This design was run with a modified .lib file in place of the original IHP SG13G2 PDK's. Gate delays, capacitances and power were changed (see the excerpt below), so these are not the results of the original IHP SG13G2. The PDK's .lef, .gds and wire RC files are unchanged.

--- config.mk ---
export PLATFORM = ihp-sg13g2
export DESIGN_NAME = bn_arb_mux_n_1
export DESIGN_NICKNAME = d
export VERILOG_FILES = /design/src/rtl/bn_arb_mux_n_1.sv
export SDC_FILE = /design/constraint.sdc
export NUM_CORES = 1
export LEC_CHECK = 0
export BUFFER_PORTS_ARGS = -buffer_cell sg13g2_buf_4
export CORE_AREA = 18 18 81 84
export CTS_BUF_LIST = sg13g2_buf_8
export CTS_CLUSTER_SIZE = 6
export DETAILED_ROUTE_END_ITERATION = 6
export DIE_AREA = 0 0 99 102
export LIB_FILES = /design/modified/sg13g2_stdcell_typ_1p20V_25C.lib
export MAX_ROUTING_LAYER = Metal4
export PLACE_DENSITY_LB_ADDON = 0.12
export SLEW_MARGIN = 10
export SYNTH_ARGS = -nofsm -noshare
export SYNTH_HDL_FRONTEND = slang
export SYNTH_SLANG_ARGS = --single-unit
export TNS_END_PERCENT = 100
--- constraint.sdc ---
create_clock -name clk -period 2.9 [get_ports clk]
set_clock_uncertainty 0.15 [all_clocks]
set_input_delay 0.87 -clock clk [delete_from_list [all_inputs] [get_ports clk]]
set_output_delay 0.87 -clock clk [all_outputs]
set_load 0.01 [all_outputs]
--- src/rtl/bn_arb_mux_n_1.sv ---
// N-to-1 collecting mux with round-robin grant and a registered, source-tagged output.
// Define BN_ARB_MUX_FIXED_PRIO_EN for lowest-index fixed priority instead.
module bn_arb_mux_n_1 #(
    parameter int DATA_WIDTH = 4,
    parameter int ADDR_WIDTH = 2,
    parameter int INPT_SIZE  = 2**ADDR_WIDTH
) (
    input  logic                                 clk,
    input  logic                                 rst,
    input  logic [INPT_SIZE-1:0][DATA_WIDTH-1:0] din,
    input  logic [INPT_SIZE-1:0]                 din_vld,
    output logic [INPT_SIZE-1:0]                 din_rdy,
    output logic [DATA_WIDTH-1:0]                dout,
    output logic [ADDR_WIDTH-1:0]                dout_sel,
    output logic                                 dout_vld,
    input  logic                                 dout_rdy
);

    localparam logic [ADDR_WIDTH:0] SIZE_W = (ADDR_WIDTH+1)'(INPT_SIZE);

    logic [DATA_WIDTH-1:0] dout_q, dout_d;
    logic [ADDR_WIDTH-1:0] sel_q, sel_d;
    logic                  vld_q, vld_d;
    logic                  load_en;
    logic                  gnt_vld;
    logic [ADDR_WIDTH-1:0] gnt_idx;
    logic [ADDR_WIDTH:0]   cand;

`ifdef BN_ARB_MUX_FIXED_PRIO_EN
    always_comb begin
        gnt_vld = 1'b0;
        gnt_idx = '0;
        cand    = '0;
        for (int k = 0; k < INPT_SIZE; k++) begin
            cand = (ADDR_WIDTH+1)'(k);
            if (!gnt_vld && din_vld[cand[ADDR_WIDTH-1:0]]) begin
                gnt_vld = 1'b1;
                gnt_idx = cand[ADDR_WIDTH-1:0];
            end
        end
    end
`else
    logic [ADDR_WIDTH-1:0] ptr_q, ptr_d;

    // Search starts at ptr and wraps explicitly at INPT_SIZE, not at 2**ADDR_WIDTH.
    always_comb begin
        gnt_vld = 1'b0;
        gnt_idx = '0;
        cand    = '0;
        for (int k = 0; k < INPT_SIZE; k++) begin
            cand = {1'b0, ptr_q} + (ADDR_WIDTH+1)'(k);
            if (cand >= SIZE_W) begin
                cand = cand - SIZE_W;
            end
            if (!gnt_vld && din_vld[cand[ADDR_WIDTH-1:0]]) begin
                gnt_vld = 1'b1;
                gnt_idx = cand[ADDR_WIDTH-1:0];
            end
        end
    end

    always_comb begin
        ptr_d = ptr_q;
        if (load_en && gnt_vld) begin
            if (gnt_idx == ADDR_WIDTH'(INPT_SIZE-1)) begin
                ptr_d = '0;
            end else begin
                ptr_d = gnt_idx + 1'b1;
            end
        end
    end

    always_ff @(posedge clk) begin
        if (rst) begin
            ptr_q <= '0;
        end else begin
            ptr_q <= ptr_d;
        end
    end
`endif

    assign load_en = !vld_q || dout_rdy;

    always_comb begin
        din_rdy = '0;
        if (!rst && load_en && gnt_vld) begin
            din_rdy[gnt_idx] = 1'b1;
        end
    end

    always_comb begin
        dout_d = dout_q;
        sel_d  = sel_q;
        vld_d  = vld_q;
        if (load_en) begin
            vld_d = gnt_vld;
            if (gnt_vld) begin
                dout_d = din[gnt_idx];
                sel_d  = gnt_idx;
            end
        end
    end

    always_ff @(posedge clk) begin
        if (rst) begin
            dout_q <= '0;
            sel_q  <= '0;
            vld_q  <= 1'b0;
        end else begin
            dout_q <= dout_d;
            sel_q  <= sel_d;
            vld_q  <= vld_d;
        end
    end

    assign dout     = dout_q;
    assign dout_sel = sel_q;
    assign dout_vld = vld_q;

endmodule

--- ihp-sg13g2_excerpts/config.mk ---
# Some lines of ihp-sg13g2/config.mk
# The design's config.mk overrides what is set with ?=.
export DONT_USE_CELLS += \
sg13g2_lgcp_1 \
sg13g2_sighold \
sg13g2_slgcp_1 \
sg13g2_dfrbp_2
export IO_PLACER_V ?= Metal2
export IO_PLACER_H ?= Metal3
export MIN_ROUTING_LAYER    ?= Metal2
export MAX_ROUTING_LAYER    ?= Metal5
--- ihp-sg13g2_excerpts/tech.lef ---
# Some lines of ihp-sg13g2/lef/sg13g2_tech.lef
LAYER Metal1
  TYPE ROUTING ;
  DIRECTION HORIZONTAL ;
  PITCH 0.42 ;
  WIDTH 0.16 ;
END Metal1
LAYER Metal2
  TYPE ROUTING ;
  DIRECTION VERTICAL ;
  PITCH 0.48 ;
  WIDTH 0.20 ;
END Metal2
LAYER Metal3
  TYPE ROUTING ;
  DIRECTION HORIZONTAL ;
  PITCH 0.42 ;
  WIDTH 0.20 ;
END Metal3
LAYER Metal4
  TYPE ROUTING ;
  DIRECTION VERTICAL ;
  PITCH 0.48 ;
  WIDTH 0.20 ;
END Metal4
LAYER Metal5
  TYPE ROUTING ;
  DIRECTION HORIZONTAL ;
  PITCH 0.42 ;
  WIDTH 0.20 ;
END Metal5
# Some lines of ihp-sg13g2/lef/sg13g2_stdcell.lef
SITE CoreSite
  CLASS CORE ;
  SIZE 0.48 BY 3.78 ;
END CoreSite
--- ihp-sg13g2_excerpts/setRC.tcl ---
# Some lines of ihp-sg13g2/setRC.tcl
# kohm/um and pF/um, for estimates until the routed wires are extracted.
set_layer_rc -layer Metal2 -resistance 2.53519E-03 -capacitance 1.69121E-04
set_layer_rc -layer Metal3 -resistance 1.54329E-03 -capacitance 1.82832E-04
set_layer_rc -layer Metal4 -resistance 6.31424E-04 -capacitance 1.66454E-04
set_layer_rc -layer Metal5 -resistance 6.84051E-04 -capacitance 8.57431E-05
set_wire_rc -signal -resistance 2.07259E-03 -capacitance 1.73072E-04
set_wire_rc -clock -resistance 2.48603E-03 -capacitance 1.44812E-04
--- ihp-sg13g2_excerpts/modified/cells.lib ---
/* Modified .lib (not the original IHP SG13G2 values) */
/* Excerpt of the modified library that the flow read. Cells: for some kinds of gate, the type with
   the most total area after synthesis (run 1). Some cells of the worst setup path after synthesis
   (run 1) are included. Delay tables are given for some arcs of that path, cut to the rows and
   columns near its slews and loads. Where several tables fit an arc's edges, the slowest sets its
   delay; tables that set no delay on this path are left out. Further tables are examples, with
   their first few index points only. Other cells, attributes and tables are omitted. */
/* /design/modified/sg13g2_stdcell_typ_1p20V_25C.lib (modified) */
library (sg13g2_stdcell_typ_1p20V_25C) {
  delay_model : table_lookup;
  capacitive_load_unit (1,pf);
  leakage_power_unit : "1pW";
  time_unit : "1ns";
  voltage_unit : "1V";
  nom_voltage : 1.2;
  power_lut_template (POWER_7x7ds1) {
    variable_1 : input_transition_time;
    variable_2 : total_output_net_capacitance;
  }
  lu_table_template (TIMING_DELAY_7x7ds1) {
    variable_1 : input_net_transition;
    variable_2 : total_output_net_capacitance;
  }
  power_lut_template (passive_POWER_7x1ds1) {
    variable_1 : input_transition_time;
  }
  cell (sg13g2_a21oi_1) {
    area : 9.072;
    cell_leakage_power : 88.1473;
    pin (Y) {
      direction : "output";
      function : "!((A1*A2)+B1)";
      max_capacitance : 0.3;
      internal_power () {
        related_pin : "B1";
        rise_power (POWER_7x7ds1) {
          index_1 ("0.0186, 0.0966");
          index_2 ("0.001, 0.0234");
          values ( \
            "0.00251345, 0.00301494", \
            "0.00244683, 0.00273601" \
          );
        }
      }
    }
    pin (A1) {
      direction : "input";
      capacitance : 0.00328517;
    }
    pin (A2) {
      direction : "input";
      capacitance : 0.00332394;
    }
    pin (B1) {
      direction : "input";
      capacitance : 0.00313734;
    }
  }
  cell (sg13g2_a221oi_1) {
    area : 14.5152;
    pin (Y) {
      direction : "output";
      function : "!((A1*A2)+(B1*B2)+C1)";
      max_capacitance : 0.3;
      timing () {
        related_pin : "B1";
        timing_sense : negative_unate;
        timing_type : combinational;
        when : "(A1 * !A2 * B2 * !C1)";
        cell_rise (TIMING_DELAY_7x7ds1) {
          index_1 ("0.0186, 0.0966");
          index_2 ("0.001, 0.0234, 0.039");
          values ( \
            "0.149834, 0.465084, 0.681046", \
            "0.191705, 0.511742, 0.72864" \
          );
        }
      }
    }
    pin (A1) {
      direction : "input";
      capacitance : 0.00323354;
    }
    pin (A2) {
      direction : "input";
      capacitance : 0.00327269;
    }
    pin (B1) {
      direction : "input";
      capacitance : 0.00318774;
    }
    pin (B2) {
      direction : "input";
      capacitance : 0.00329244;
    }
    pin (C1) {
      direction : "input";
      capacitance : 0.00311293;
    }
  }
  cell (sg13g2_and3_1) {
    area : 12.7008;
    cell_leakage_power : 105.597;
    pin (X) {
      direction : "output";
      function : "(A*B*C)";
      max_capacitance : 0.3;
      timing () {
        related_pin : "A";
        timing_sense : positive_unate;
        timing_type : combinational;
        cell_rise (TIMING_DELAY_7x7ds1) {
          index_1 ("0.0186, 0.0966, 0.174");
          index_2 ("0.001, 0.0234, 0.039");
          values ( \
            "0.13575, 0.249917, 0.316301", \
            "0.183767, 0.298705, 0.365524", \
            "0.218722, 0.335978, 0.40283" \
          );
        }
      }
      internal_power () {
        related_pin : "C";
        rise_power (POWER_7x7ds1) {
          index_1 ("0.0186, 0.0966, 0.174");
          index_2 ("0.001, 0.0234, 0.039");
          values ( \
            "0.00808104, 0.00837008, 0.0083828", \
            "0.00790618, 0.0081968, 0.00820592", \
            "0.00787548, 0.00808856, 0.00813784" \
          );
        }
      }
    }
    pin (A) {
      direction : "input";
      capacitance : 0.00248501;
    }
    pin (B) {
      direction : "input";
      capacitance : 0.00246412;
    }
    pin (C) {
      direction : "input";
      capacitance : 0.00247203;
    }
  }
  cell (sg13g2_buf_8) {
    area : 23.5872;
    cell_leakage_power : 547.225;
    pin (X) {
      direction : "output";
      function : "A";
      max_capacitance : 2.4;
      timing () {
        related_pin : "A";
        timing_sense : positive_unate;
        timing_type : combinational;
        cell_rise (TIMING_DELAY_7x7ds1) {
          index_1 ("0.0186, 0.0966");
          index_2 ("0.001, 0.1872");
          values ( \
            "0.0664858, 0.153166", \
            "0.111477, 0.199557" \
          );
        }
      }
    }
    pin (A) {
      direction : "input";
      capacitance : 0.00899407;
    }
  }
  cell (sg13g2_dfrbpq_1) {
    area : 48.9888;
    cell_leakage_power : 515.621;
    pin (Q) {
      direction : "output";
      function : "IQ";
      max_capacitance : 0.3;
      timing () {
        related_pin : "CLK";
        timing_sense : non_unate;
        timing_type : rising_edge;
        cell_rise (TIMING_DELAY_7x7ds1) {
          index_1 ("0.0186, 0.0966");
          index_2 ("0.001, 0.0234");
          values ( \
            "0.231342, 0.327903", \
            "0.286947, 0.384359" \
          );
        }
      }
    }
    pin (CLK) {
      direction : "input";
      capacitance : 0.00271429;
      internal_power () {
        rise_power (passive_POWER_7x1ds1) {
          index_1 ("0.0186, 0.0966, 0.174");
          values ( \
            "0.0101631, 0.00980766, 0.00983195" \
          );
        }
      }
    }
    pin (D) {
      direction : "input";
      capacitance : 0.00139123;
    }
    pin (RESET_B) {
      direction : "input";
      capacitance : 0.00498493;
    }
    ff (IQ,IQN) {
      clear : "RESET_B'";
      clocked_on : "CLK";
      next_state : "D";
    }
  }
  cell (sg13g2_inv_1) {
    area : 5.4432;
    cell_leakage_power : 71.1936;
    pin (Y) {
      direction : "output";
      function : "!(A)";
      max_capacitance : 0.3;
      timing () {
        related_pin : "A";
        timing_sense : negative_unate;
        timing_type : combinational;
        cell_rise (TIMING_DELAY_7x7ds1) {
          index_1 ("0.0186, 0.0966");
          index_2 ("0.001, 0.0234, 0.039");
          values ( \
            "0.0312583, 0.129043, 0.194768", \
            "0.0605468, 0.193616, 0.26196" \
          );
        }
      }
    }
    pin (A) {
      direction : "input";
      capacitance : 0.00306817;
    }
  }
  cell (sg13g2_nand2_2) {
    area : 10.8864;
    pin (Y) {
      direction : "output";
      function : "!(A*B)";
      max_capacitance : 0.6;
      timing () {
        related_pin : "B";
        timing_sense : negative_unate;
        timing_type : combinational;
        cell_fall (TIMING_DELAY_7x7ds1) {
          index_1 ("0.3294, 0.6408, 1.263");
          index_2 ("0.001, 0.0468, 0.078");
          values ( \
            "0.120664, 0.349831, 0.458418", \
            "0.150626, 0.461582, 0.594901", \
            "0.194904, 0.627617, 0.80124" \
          );
        }
      }
    }
    pin (A) {
      direction : "input";
      capacitance : 0.00687769;
    }
    pin (B) {
      direction : "input";
      capacitance : 0.00702715;
    }
  }
  cell (sg13g2_nand3_1) {
    area : 9.072;
    cell_leakage_power : 54.0546;
    pin (Y) {
      direction : "output";
      function : "!(A*B*C)";
      max_capacitance : 0.3;
    }
    pin (A) {
      direction : "input";
      capacitance : 0.00354212;
    }
    pin (B) {
      direction : "input";
      capacitance : 0.00370167;
    }
    pin (C) {
      direction : "input";
      capacitance : 0.00366438;
    }
  }
  cell (sg13g2_nor2b_2) {
    area : 12.7008;
    pin (Y) {
      direction : "output";
      function : "!(A+!B_N)";
      max_capacitance : 0.6;
      timing () {
        related_pin : "B_N";
        timing_sense : positive_unate;
        timing_type : combinational;
        cell_fall (TIMING_DELAY_7x7ds1) {
          index_1 ("0.0186, 0.0966");
          index_2 ("0.001, 0.0468");
          values ( \
            "0.087562, 0.162221", \
            "0.13355, 0.209521" \
          );
        }
      }
    }
    pin (A) {
      direction : "input";
      capacitance : 0.00629553;
    }
    pin (B_N) {
      direction : "input";
      capacitance : 0.00297532;
    }
  }
  cell (sg13g2_nor3_1) {
    area : 9.072;
    cell_leakage_power : 102.691;
    pin (Y) {
      direction : "output";
      function : "!(A+B+C)";
      max_capacitance : 0.3;
      timing () {
        related_pin : "A";
        timing_sense : negative_unate;
        timing_type : combinational;
        cell_rise (TIMING_DELAY_7x7ds1) {
          index_1 ("0.0966, 0.174");
          index_2 ("0.001, 0.0234, 0.039");
          values ( \
            "0.127925, 0.37873, 0.54994", \
            "0.147339, 0.405854, 0.577331" \
          );
        }
      }
    }
    pin (A) {
      direction : "input";
      capacitance : 0.00334219;
    }
    pin (B) {
      direction : "input";
      capacitance : 0.00335471;
    }
    pin (C) {
      direction : "input";
      capacitance : 0.00321762;
    }
  }
  cell (sg13g2_o21ai_1) {
    area : 9.072;
    cell_leakage_power : 83.5824;
    pin (Y) {
      direction : "output";
      function : "!((A1+A2)*B1)";
      max_capacitance : 0.3;
      timing () {
        related_pin : "A1";
        timing_sense : negative_unate;
        timing_type : combinational;
        cell_rise (TIMING_DELAY_7x7ds1) {
          index_1 ("0.0186, 0.0966");
          index_2 ("0.001, 0.0234, 0.039");
          values ( \
            "0.0942465, 0.315314, 0.466687", \
            "0.134441, 0.361005, 0.512778" \
          );
        }
      }
    }
    pin (A1) {
      direction : "input";
      capacitance : 0.00424815;
    }
    pin (A2) {
      direction : "input";
      capacitance : 0.00420916;
    }
    pin (B1) {
      direction : "input";
      capacitance : 0.00404413;
    }
  }
  cell (sg13g2_or2_1) {
    area : 9.072;
    cell_leakage_power : 127.533;
    pin (X) {
      direction : "output";
      function : "(A+B)";
      max_capacitance : 0.3;
      timing () {
        related_pin : "A";
        timing_sense : positive_unate;
        timing_type : combinational;
        cell_rise (TIMING_DELAY_7x7ds1) {
          index_1 ("0.0186, 0.0966, 0.174");
          index_2 ("0.001, 0.0234");
          values ( \
            "0.0614397, 0.133352", \
            "0.101948, 0.174431", \
            "0.128072, 0.201502" \
          );
        }
      }
    }
    pin (A) {
      direction : "input";
      capacitance : 0.00293781;
    }
    pin (B) {
      direction : "input";
      capacitance : 0.00273357;
    }
  }
  cell (sg13g2_tiehi) {
    area : 7.2576;
    cell_leakage_power : 53.4208;
    pin (L_HI) {
      direction : "output";
      function : "1";
    }
  }
}
(results with the modified .lib)
# After elaboration in Yosys (flattened, before gate mapping)
# Cells that the tools add are included.
# Widths: inputs -> output; s select.
[op_classes]
addsub = 8
magnitude_cmp = 10
eq_ne = 1
n_mux = 26
n_reduce_logical = 14
[ops]
columns = ["op", "n"]
rows = [
  ["$mux 2", 9],
  ["$lt 2x3->1 const B", 5],
  ["$ge 3x3->1 const B", 3],
  ["$mux 1", 9],
  ["$bmux 1 s2", 4],
  ["$bmux 4 s2", 1],
  ["$mux 4", 2],
  ["$sub 2x1->2 const B", 4],
  ["$logic_and 1x1->1", 7],
  ["$add 2x2->3 const B", 2],
  ["$logic_not 1->1", 5],
  ["$add 2x1->3 const B", 1],
  ["$ge 2x3->1 const B", 1],
  ["$add 2x1->2 const B", 1],
  ["$demux 1 s2", 1],
  ["$eq 2x2->1 const B", 1],
  ["$ge 2x1->1 const B", 1],
  ["$reduce_and 2->1", 1],
  ["$logic_or 1x1->1", 1],
]
[totals]
reg_bits = 9
inputBits = 23
output_inout_bits = 11
elab_cells = 63

# Depth between registers and ports, before layout
# Gate-level depths: netlist (run 1).
[depth]
depth_word = 19
mapped_depth = 7
ltp_nobuf = 5

# Least setup slack after synthesis (run 1)
# No wires, ideal clock.
[synth_timing]
kind = "in2out"
from = "input din_vld[0]"
to = "output din_rdy[2]"
t_arrival_ns = 1.789
required_ns = 1.880
setup_slack_ns = 0.091
path_stages = 4
path_buffers = 0
cell_sequence = "nor2b_2 a221oi_1 nand2_2 nor3_1"
[synth_between]
elab_chain_len = 17
word_cells_on_any_way = 29
classes_between = "order compare (2); mux (19); reduce/logical (8)"
[synth_lines]
columns = ["element", "line_no", "text"]
rows = [
  ["start: declaration", "11", "input logic [INPT_SIZE-1:0] din_vld,"],
  ["$bmux 1 s2", "55", "if (!gnt_vld && din_vld[cand[ADDR_WIDTH-1:0]]) begin"],
  ["$mux 1 (not written as such)", "55", ""],
  ["$mux 1", "55", ""],
  ["$logic_not 1->1", "55", ""],
  ["$logic_and 1x1->1", "55", ""],
  ["$mux 1", "55", ""],
  ["$logic_not 1->1", "55", ""],
  ["$logic_and 1x1->1", "55", ""],
  ["$mux 1", "55", ""],
  ["$logic_not 1->1", "55", ""],
  ["$logic_and 1x1->1", "55", ""],
  ["$mux 2", "55", ""],
  ["$lt 2x3->1 (not written as such) / $ge 2x1->1 (equally long branches)", "87", "din_rdy[gnt_idx] = 1'b1;"],
  ["$logic_and 1x1->1 (not written as such)", "87", ""],
  ["$mux 1 (not written as such)", "87", ""],
  ["$demux 1 s2", "87", ""],
  ["$mux 4 *", "86", "if (!rst && load_en && gnt_vld) begin"],
  ["end: declaration", "12", "output logic [INPT_SIZE-1:0] din_rdy,"],
]
# Mark *: on every way between the ends. The rest lies on a longest branch, timed or not. The select of a mux whose other input is x is not followed.

# Worst setup path in the final report (run 1)
[layout_timing]
from = "input din_vld[0]"
to = "output din_rdy[3]"
# The elaborated chain is that of the path after synthesis.

# Cells and area after synthesis (run 1), for the excerpt's cell types
[synth_cells_by_type]
columns = ["lib_cell", "n", "total_area_um2"]
rows = [
  ["dfrbpq_1", 9, 440.9],
  ["a21oi_1", 13, 117.9],
  ["and3_1", 8, 101.6],
  ["nand3_1", 9, 81.6],
  ["o21ai_1", 9, 81.6],
  ["nor3_1", 7, 63.5],
  ["inv_1", 11, 59.9],
  ["buf_8", 2, 47.2],
  ["a221oi_1", 2, 29.0],
  ["nand2_2", 2, 21.8],
  ["or2_1", 2, 18.1],
  ["nor2b_2", 1, 12.7],
  ["tiehi", 1, 7.3],
  ["other types (19)", 34, 397.3],
  ["total", 110, 1480.5],
]

# Worst setup path after synthesis (run 1), arc by arc
# No wires, ideal clock.
[synth_launch]
kind = "in2out"
input_arrival_ns = 0.8700
[synth_path_arcs]
columns = ["lib_cell", "pins", "edges", "input_slew_ns", "fanout", "output_load_pF", "arc_delay_ns"]
rows = [
  ["nor2b_2", "B_N->Y", "fall->fall", 0.0000, 3, 0.0095, 0.0903],
  ["a221oi_1", "B1->Y", "fall->rise", 0.0536, 3, 0.0175, 0.4021],
  ["nand2_2", "B->Y", "rise->fall", 0.4455, 3, 0.0109, 0.1880],
  ["nor3_1", "A->Y", "fall->rise", 0.1295, 1, 0.0100, 0.2383],
]
[synth_path_end]
t_arrival_ns = 1.7887
required_ns = 1.8800
setup_slack_ns = 0.0913

(results with the modified .lib)
==> results of run 1 <==
[critical path, stage by stage]
cell and delay (ns):
buf_16 0.07, nor2b_2 0.10, a221oi_1 0.22, buf_2 0.17, nand2_2 0.12, nor3_2 0.18, buf_4 0.16
[layout by cell type, fill, tap and decap left out, types with 2 or more instances in the layout]
cell type	netlist	layout
nor2b_1	3	2
nand2b_1	3	3
dfrbpq_1	9	9
nor3_1	7	3
nor2b_2	1	2
buf_4	2	32
and2_1	4	4
o21ai_1	9	9
a22oi_1	2	2
inv_1	11	12
buf_2	0	3
or2_1	2	2
nand2_2	2	2
buf_8	2	6
nor2_2	0	2
buf_1	0	31
nor3_2	1	5
and3_1	8	8
a221oi_1	2	2
nand2_1	4	4
nand3_1	9	9
a21oi_1	13	13
tiehi	1	9
[timing repair]
item	4_1_cts	5_1_grt
hold buffers	0	0
endpoints found under the setup margin	4	8
gates cloned	0	0
hold endpoints to repair	0	0
pin swaps	4	10
resized for setup	6	11
setup buffers	5	3
[layer usage]
metal   track usage [%]  up-vias
Metal5                -        -
Metal4                0        0
Metal3             7.69       12
Metal2             14.4      443
Metal1                -      535
[sequential cells by signal, summed over array words and instances (netlist names)]
signal,count
ptr_q,2
dout_vld,1
dout,4
dout_sel,2
[cell families after synthesis]
| kind of cell | count (synthesis) |
|---|---|
| compound gates | 27 |
| flops | 9 |
| buf+inv | 19 |
| simple gates | 54 |
| other cells | 1 |
[through the flow]
step           instance area [um2]  instances  TNS [ns]
2_1_floorplan                 1540        118         0
3_3_place_gp                  2120        176    -0.174
3_5_place_dp                  2120        176    -0.216
4_1_cts                       2270        184         0
5_1_grt                       2380        187    -0.231
6_report                      2380        187   -0.0171
[power by group]
group          internal (mW)  total [mW]  switching [mW]
sequential             0.172       0.182         0.00948
combinational         0.0683       0.135          0.0663
clock                 0.0738       0.106          0.0326
total                  0.315       0.423           0.108
[layout make-up]
class                      count  area (um2)
clock buffer                   3        70.8
clock inverter                 1        5.44
sequential                     9         441
multi-input combinational     81         865
inverter                      14        96.2
tie                            9        65.3
timing repair buffer          70         833
fill                         242        1630
[final timing paths]
path / start / end / cells past startpoint
setup / recovery: din_vld[0] / din_rdy[3] / 7
hold / removal: dout_sel[0] / dout_sel[0] / 2
setup reg to reg: ptr_q[0] / dout[2] / 11
hold reg to reg: dout_sel[0] / dout_sel[0] / 2
==> flow_metrics.py, run 1 <==
metrics = {
    "setup_path": {
        "required_ns": 1.88,
        "ff2ff_setup_slack_ns": 0.63,
        "worstSetupPathType": "in -> out",
        "end_kind": "output pin",
        "cp.arrival_ns": 1.90,
        "critPathMaxFanout": 4,
        "cp-start-kind": "input port",
    },
    "timing": {
        "min_period_ns": 2.92,
        "slew-limit-headroom_pct": 87.6,
        "hold_viol": 0,
        "setup_ws_ns": -0.0171,
        "setup_viol": 1,
        "drv_slew": 0,
        "drv_fanout": 0,
        "finalCritPeriodShare_pct": 101,
        "rsz0062_at_grt": "true",
        "worst_hold_slack_ns": 0.330,
        "fmax_mhz": 343,
        "worst_pin_slew_ns": 0.311,
    },
    "run_status": {
        "violations": "setup timing",
        "outcome": "complete, but fails checks",
    },
    "yosys": {
        "avgSynthCellArea_um2": 13.5,
        "yosysTopAreaCell": "dfrbpq_1",
        "synth_compound_area_share_pct": 17.9,
        "ys_warn_count": 1,
        "synth_area_um2": 1480,
        "synth_comb_area_leader": "simple AND/OR/NAND/NOR gates",
        "synth_area_leaders": "dfrbpq_1 30%, a21oi_1 8.0%, and3_1 6.9%, nand3_1 5.5%, o21ai_1 5.5%",
        "synth_seq_area_share_pct": 29.8,
        "netlist_top_cells_count": "13 x a21oi_1, 11 x inv_1, 9 x dfrbpq_1, 9 x nand3_1, 9 x o21ai_1",
        "ys.flop_type": "dfrbpq_1",
        "synth-xor-area-share_pct": 0,
        "yosysMostFrequentCell": "a21oi_1",
        "synthCells": 110,
        "synth_top_area_share_pct": 29.8,
        "synthSimpleGateAreaFrac_pct": 37.1,
        "synth.area.mux_share_pct": 0,
        "synth-seq-cells": 9,
        "post_synth_num_cell_types": 32,
    },
    "pwr": {
        "vdd_ir_drop_max_v": 0.000939,
        "p_leak_nw": 105,
        "finalPower_uw": 423,
        "power_density_nw_per_um2": 178,
    },
    "cts": {
        "ctsHtreeMaxLevel": 1,
        "clk_latency_ns": 0.15,
        "clockRootBuffer": "buf_8",
        "cts_tree": "done",
        "cts_max_path_buffers": 2,
        "cts-buffers-inserted": 3,
        "clock_sinks": 9,
        "cts.clk_slew.worst_paths_ns": 0.03,
    },
    "grt": {
        "gr-total-overflow": 0,
        "grt_usage_pct": 7.40,
        "grt_max_degree": 9,
        "grt_pass1_vias": 995,
        "grt_first_pass_wirelength_mm": 6.03,
        "grt_antenna_before_repair": 0,
    },
    "routing": {
        "top_layer": "Metal4",
        "wl_metal2_mm": 2.23,
        "ant_nets": 0,
        "routed_wl_mm": 3.74,
        "viasPerCell": 5.29,
        "routed-wl-metal3_mm": 1.47,
        "drc": 0,
        "metal4_length_um": 40,
        "drt_first_pass_iters": 4,
        "vias": 990,
        "wl_per_cell_um": 20.0,
        "drt-initial-drc-count": 51,
    },
    "worst_hold_path": {
        "hp-class": "reg -> reg",
    },
    "cells_and_area": {
        "area_growth_pct": 60.5,
        "drive_gt1_share_pct": 32.1,
        "nNetsFinal": 211,
        "n_antenna_cell": 0,
        "final_util_pct": 59.3,
    },
    "die": {
        "rows": 17,
        "core_um2": 4010,
        "die-height_um": 102,
        "start_util_pct": 36.9,
        "die_x_um": 99,
        "ios": 34,
        "taps": 0,
        "die_area_um2": 10100,
    },
    "place": {
        "post-dp-hpwl_mm": 2.99,
        "place.gp.congestion": 0.631,
        "pre_cts_ws_ns": -0.0850,
        "io_buffers": 33,
    },
    "flow_run": {
        "maxCapViolations": 0,
    },
}
Power figures use the tool's default switching activity.
==> inputs of run 2 (changes only) <==
--- a/config.mk
+++ b/config.mk
@@ -11,9 +11,11 @@
 export CTS_CLUSTER_SIZE = 6
 export DETAILED_ROUTE_END_ITERATION = 6
 export DIE_AREA = 0 0 99 102
+export GPL_TIMING_DRIVEN = 1
 export LIB_FILES = /design/modified/sg13g2_stdcell_typ_1p20V_25C.lib
 export MAX_ROUTING_LAYER = Metal4
 export PLACE_DENSITY_LB_ADDON = 0.12
+export REMOVE_ABC_BUFFERS = 1
 export SLEW_MARGIN = 10
 export SYNTH_ARGS = -nofsm -noshare
 export SYNTH_HDL_FRONTEND = slang
(results with the modified .lib)
==> flow_metrics.py, run 2 (same netlist as run 1, synthesis figures left out) <==
metrics = {
    "cells_and_area": {
        "num-fill-cells": 233,
        "multiInputGateArea_um2": 884,
        "drive_gt1_share_pct": 33.0,
        "final_common_cell": "buf_1",
        "n_antenna_cell": 0,
        "nNetsFinal": 215,
        "finish.instance_area_um2": 2430,
        "largest_register_ffs": 4,
        "seqCellArea_um2": 441,
        "final_cell_mix": "35 x buf_1, 32 x buf_4, 13 x a21oi_1",
        "area_growth_pct": 64.2,
    },
    "cts": {
        "cts-buffers-inserted": 3,
        "clk_latency_ns": 0.15,
        "clock_sinks": 9,
        "cts_max_path_buffers": 2,
        "ctsHtreeMaxLevel": 1,
        "cts_tree": "done",
        "cts.clk_slew.worst_paths_ns": 0.03,
        "clockRootBuffer": "buf_8",
        "cts_hold_buf": 0,
    },
    "timing": {
        "worst_hold_slack_ns": 0.320,
        "fmax_mhz": 341,
        "fin_setup_tns_ns": -0.0550,
        "rsz0062_at_grt": "true",
        "min_period_ns": 2.93,
        "hold_viol": 0,
        "worst_pin_slew_ns": 0.268,
        "finalCritPeriodShare_pct": 101,
        "setup_ws_ns": -0.0311,
        "drv_fanout": 0,
        "setup_viol": 2,
        "slew-limit-headroom_pct": 89.3,
        "drv_slew": 0,
    },
    "setup_path": {
        "critPathMaxFanout": 4,
        "worstSetupPathType": "in -> out",
        "required_ns": 1.88,
        "end_kind": "output pin",
        "r2r-start": "ptr_q[1]",
        "cp-start-kind": "input port",
        "rr_worst_depth": 13,
        "reg2reg_to": "dout[3]",
        "cp.arrival_ns": 1.91,
        "ff2ff_setup_slack_ns": 0.43,
    },
    "routing": {
        "ant_nets": 0,
        "wl_per_cell_um": 21.1,
        "drt-initial-drc-count": 75,
        "vias": 1028,
        "viasPerCell": 5.38,
        "routed_wl_mm": 4.02,
        "drc": 0,
        "drt_first_pass_iters": 4,
    },
    "pwr": {
        "vdd_ir_drop_max_v": 0.00202,
        "p_leak_nw": 104,
        "power_density_nw_per_um2": 177,
    },
    "grt": {
        "grt_antenna_before_repair": 0,
        "gr-total-overflow": 0,
        "grt_usage_pct": 8.03,
        "grt_first_pass_wirelength_mm": 6.44,
        "grt_pass1_vias": 1047,
        "grt_max_degree": 9,
    },
    "place": {
        "place_area_um2": 2130,
        "post-dp-hpwl_mm": 3.02,
        "io_buffers": 33,
        "pre_cts_ws_ns": -0.104,
        "place.gp.congestion": 0.642,
    },
    "run_status": {
        "outcome": "complete, but fails checks",
        "violations": "setup timing",
    },
    "die": {
        "start_util_pct": 36.9,
        "die_x_um": 99,
        "ios": 34,
        "die-height_um": 102,
        "die_area_um2": 10100,
        "core_um2": 4010,
        "rows": 17,
        "taps": 0,
    },
    "worst_hold_path": {
        "min-delay-start": "dout_sel[0]",
        "hold_path_depth": 2,
        "holdPathEnd": "dout_sel[0]",
        "hp-class": "reg -> reg",
    },
    "flow_run": {
        "maxCapViolations": 0,
    },
}
==> run 2: changes by cell type in the layout (fill, tap and decap cells not counted), sizes merged <==
cell	previous run	this run
buf	73	77
==> run 2: worst max-delay path by stage <==
stage / slack, ns / startpoint / endpoint / cells after the start
floorplan: -0.14 / din_vld[3] / din_rdy[0] / 4
global placement: -0.07 / din_vld[3] / din_rdy[1] / 7
detailed placement: -0.10 / din_vld[3] / din_rdy[1] / 7
CTS: 0.001 / din_vld[3] / din_rdy[2] / 7
global route: -0.09 / din_vld[0] / din_rdy[1] / 8
finish: -0.03 / din_vld[0] / din_rdy[1] / 8
==> run 2: layout make-up <==
cell class	instances	area share [%]
clock buffer	3	2.91
sequential	9	18.1
multi-input combinational	81	36.3
clock inverter	1	0.224
timing repair buffer	74	35.7
tie	9	2.69
inverter	14	3.96
==> run 2: per-stage QoR <==
stage          std cells  power, mW  util (%)
2_1_floorplan        113      0.237         -
3_3_place_gp         176      0.300      53.0
3_5_place_dp         176      0.303      53.0
4_1_cts              195      0.424      59.6
5_1_grt              191      0.452      60.6
6_report             191      0.430      60.6
==> run 2: worst max-delay path: stages <==
cell and delay (ns):
buf_16 0.06, buf_16 0.07, nand2_2 0.06, a221oi_1 0.30, buf_2 0.19, nor2_2 0.08, nor3_2 0.13, buf_4 0.15
==> run 2: power breakdown <==
| part | total [mW] | internal, mW | switching [mW] |
|---|---|---|---|
| registers | 0.181 | 0.172 | 0.00825 |
| clock network | 0.108 | 0.0738 | 0.0338 |
| logic | 0.141 | 0.0702 | 0.0711 |
| total | 0.430 | 0.316 | 0.113 |
==> run 2: what timing repair did <==
item,in CTS,in global routing
setup endpoints to repair,4,9
pin swaps,8,6
resized for setup,12,7
setup buffers,16,2
==> run 2: layer usage <==
layer / vias up / global-route usage, % / wire [um]
Metal1: 546 / - / -
Metal2: 442 / 15.5 / 2130
Metal3: 40 / 8.47 / 1740
Metal4: 0 / 0.0470 / 151
Metal5: - / - / 0
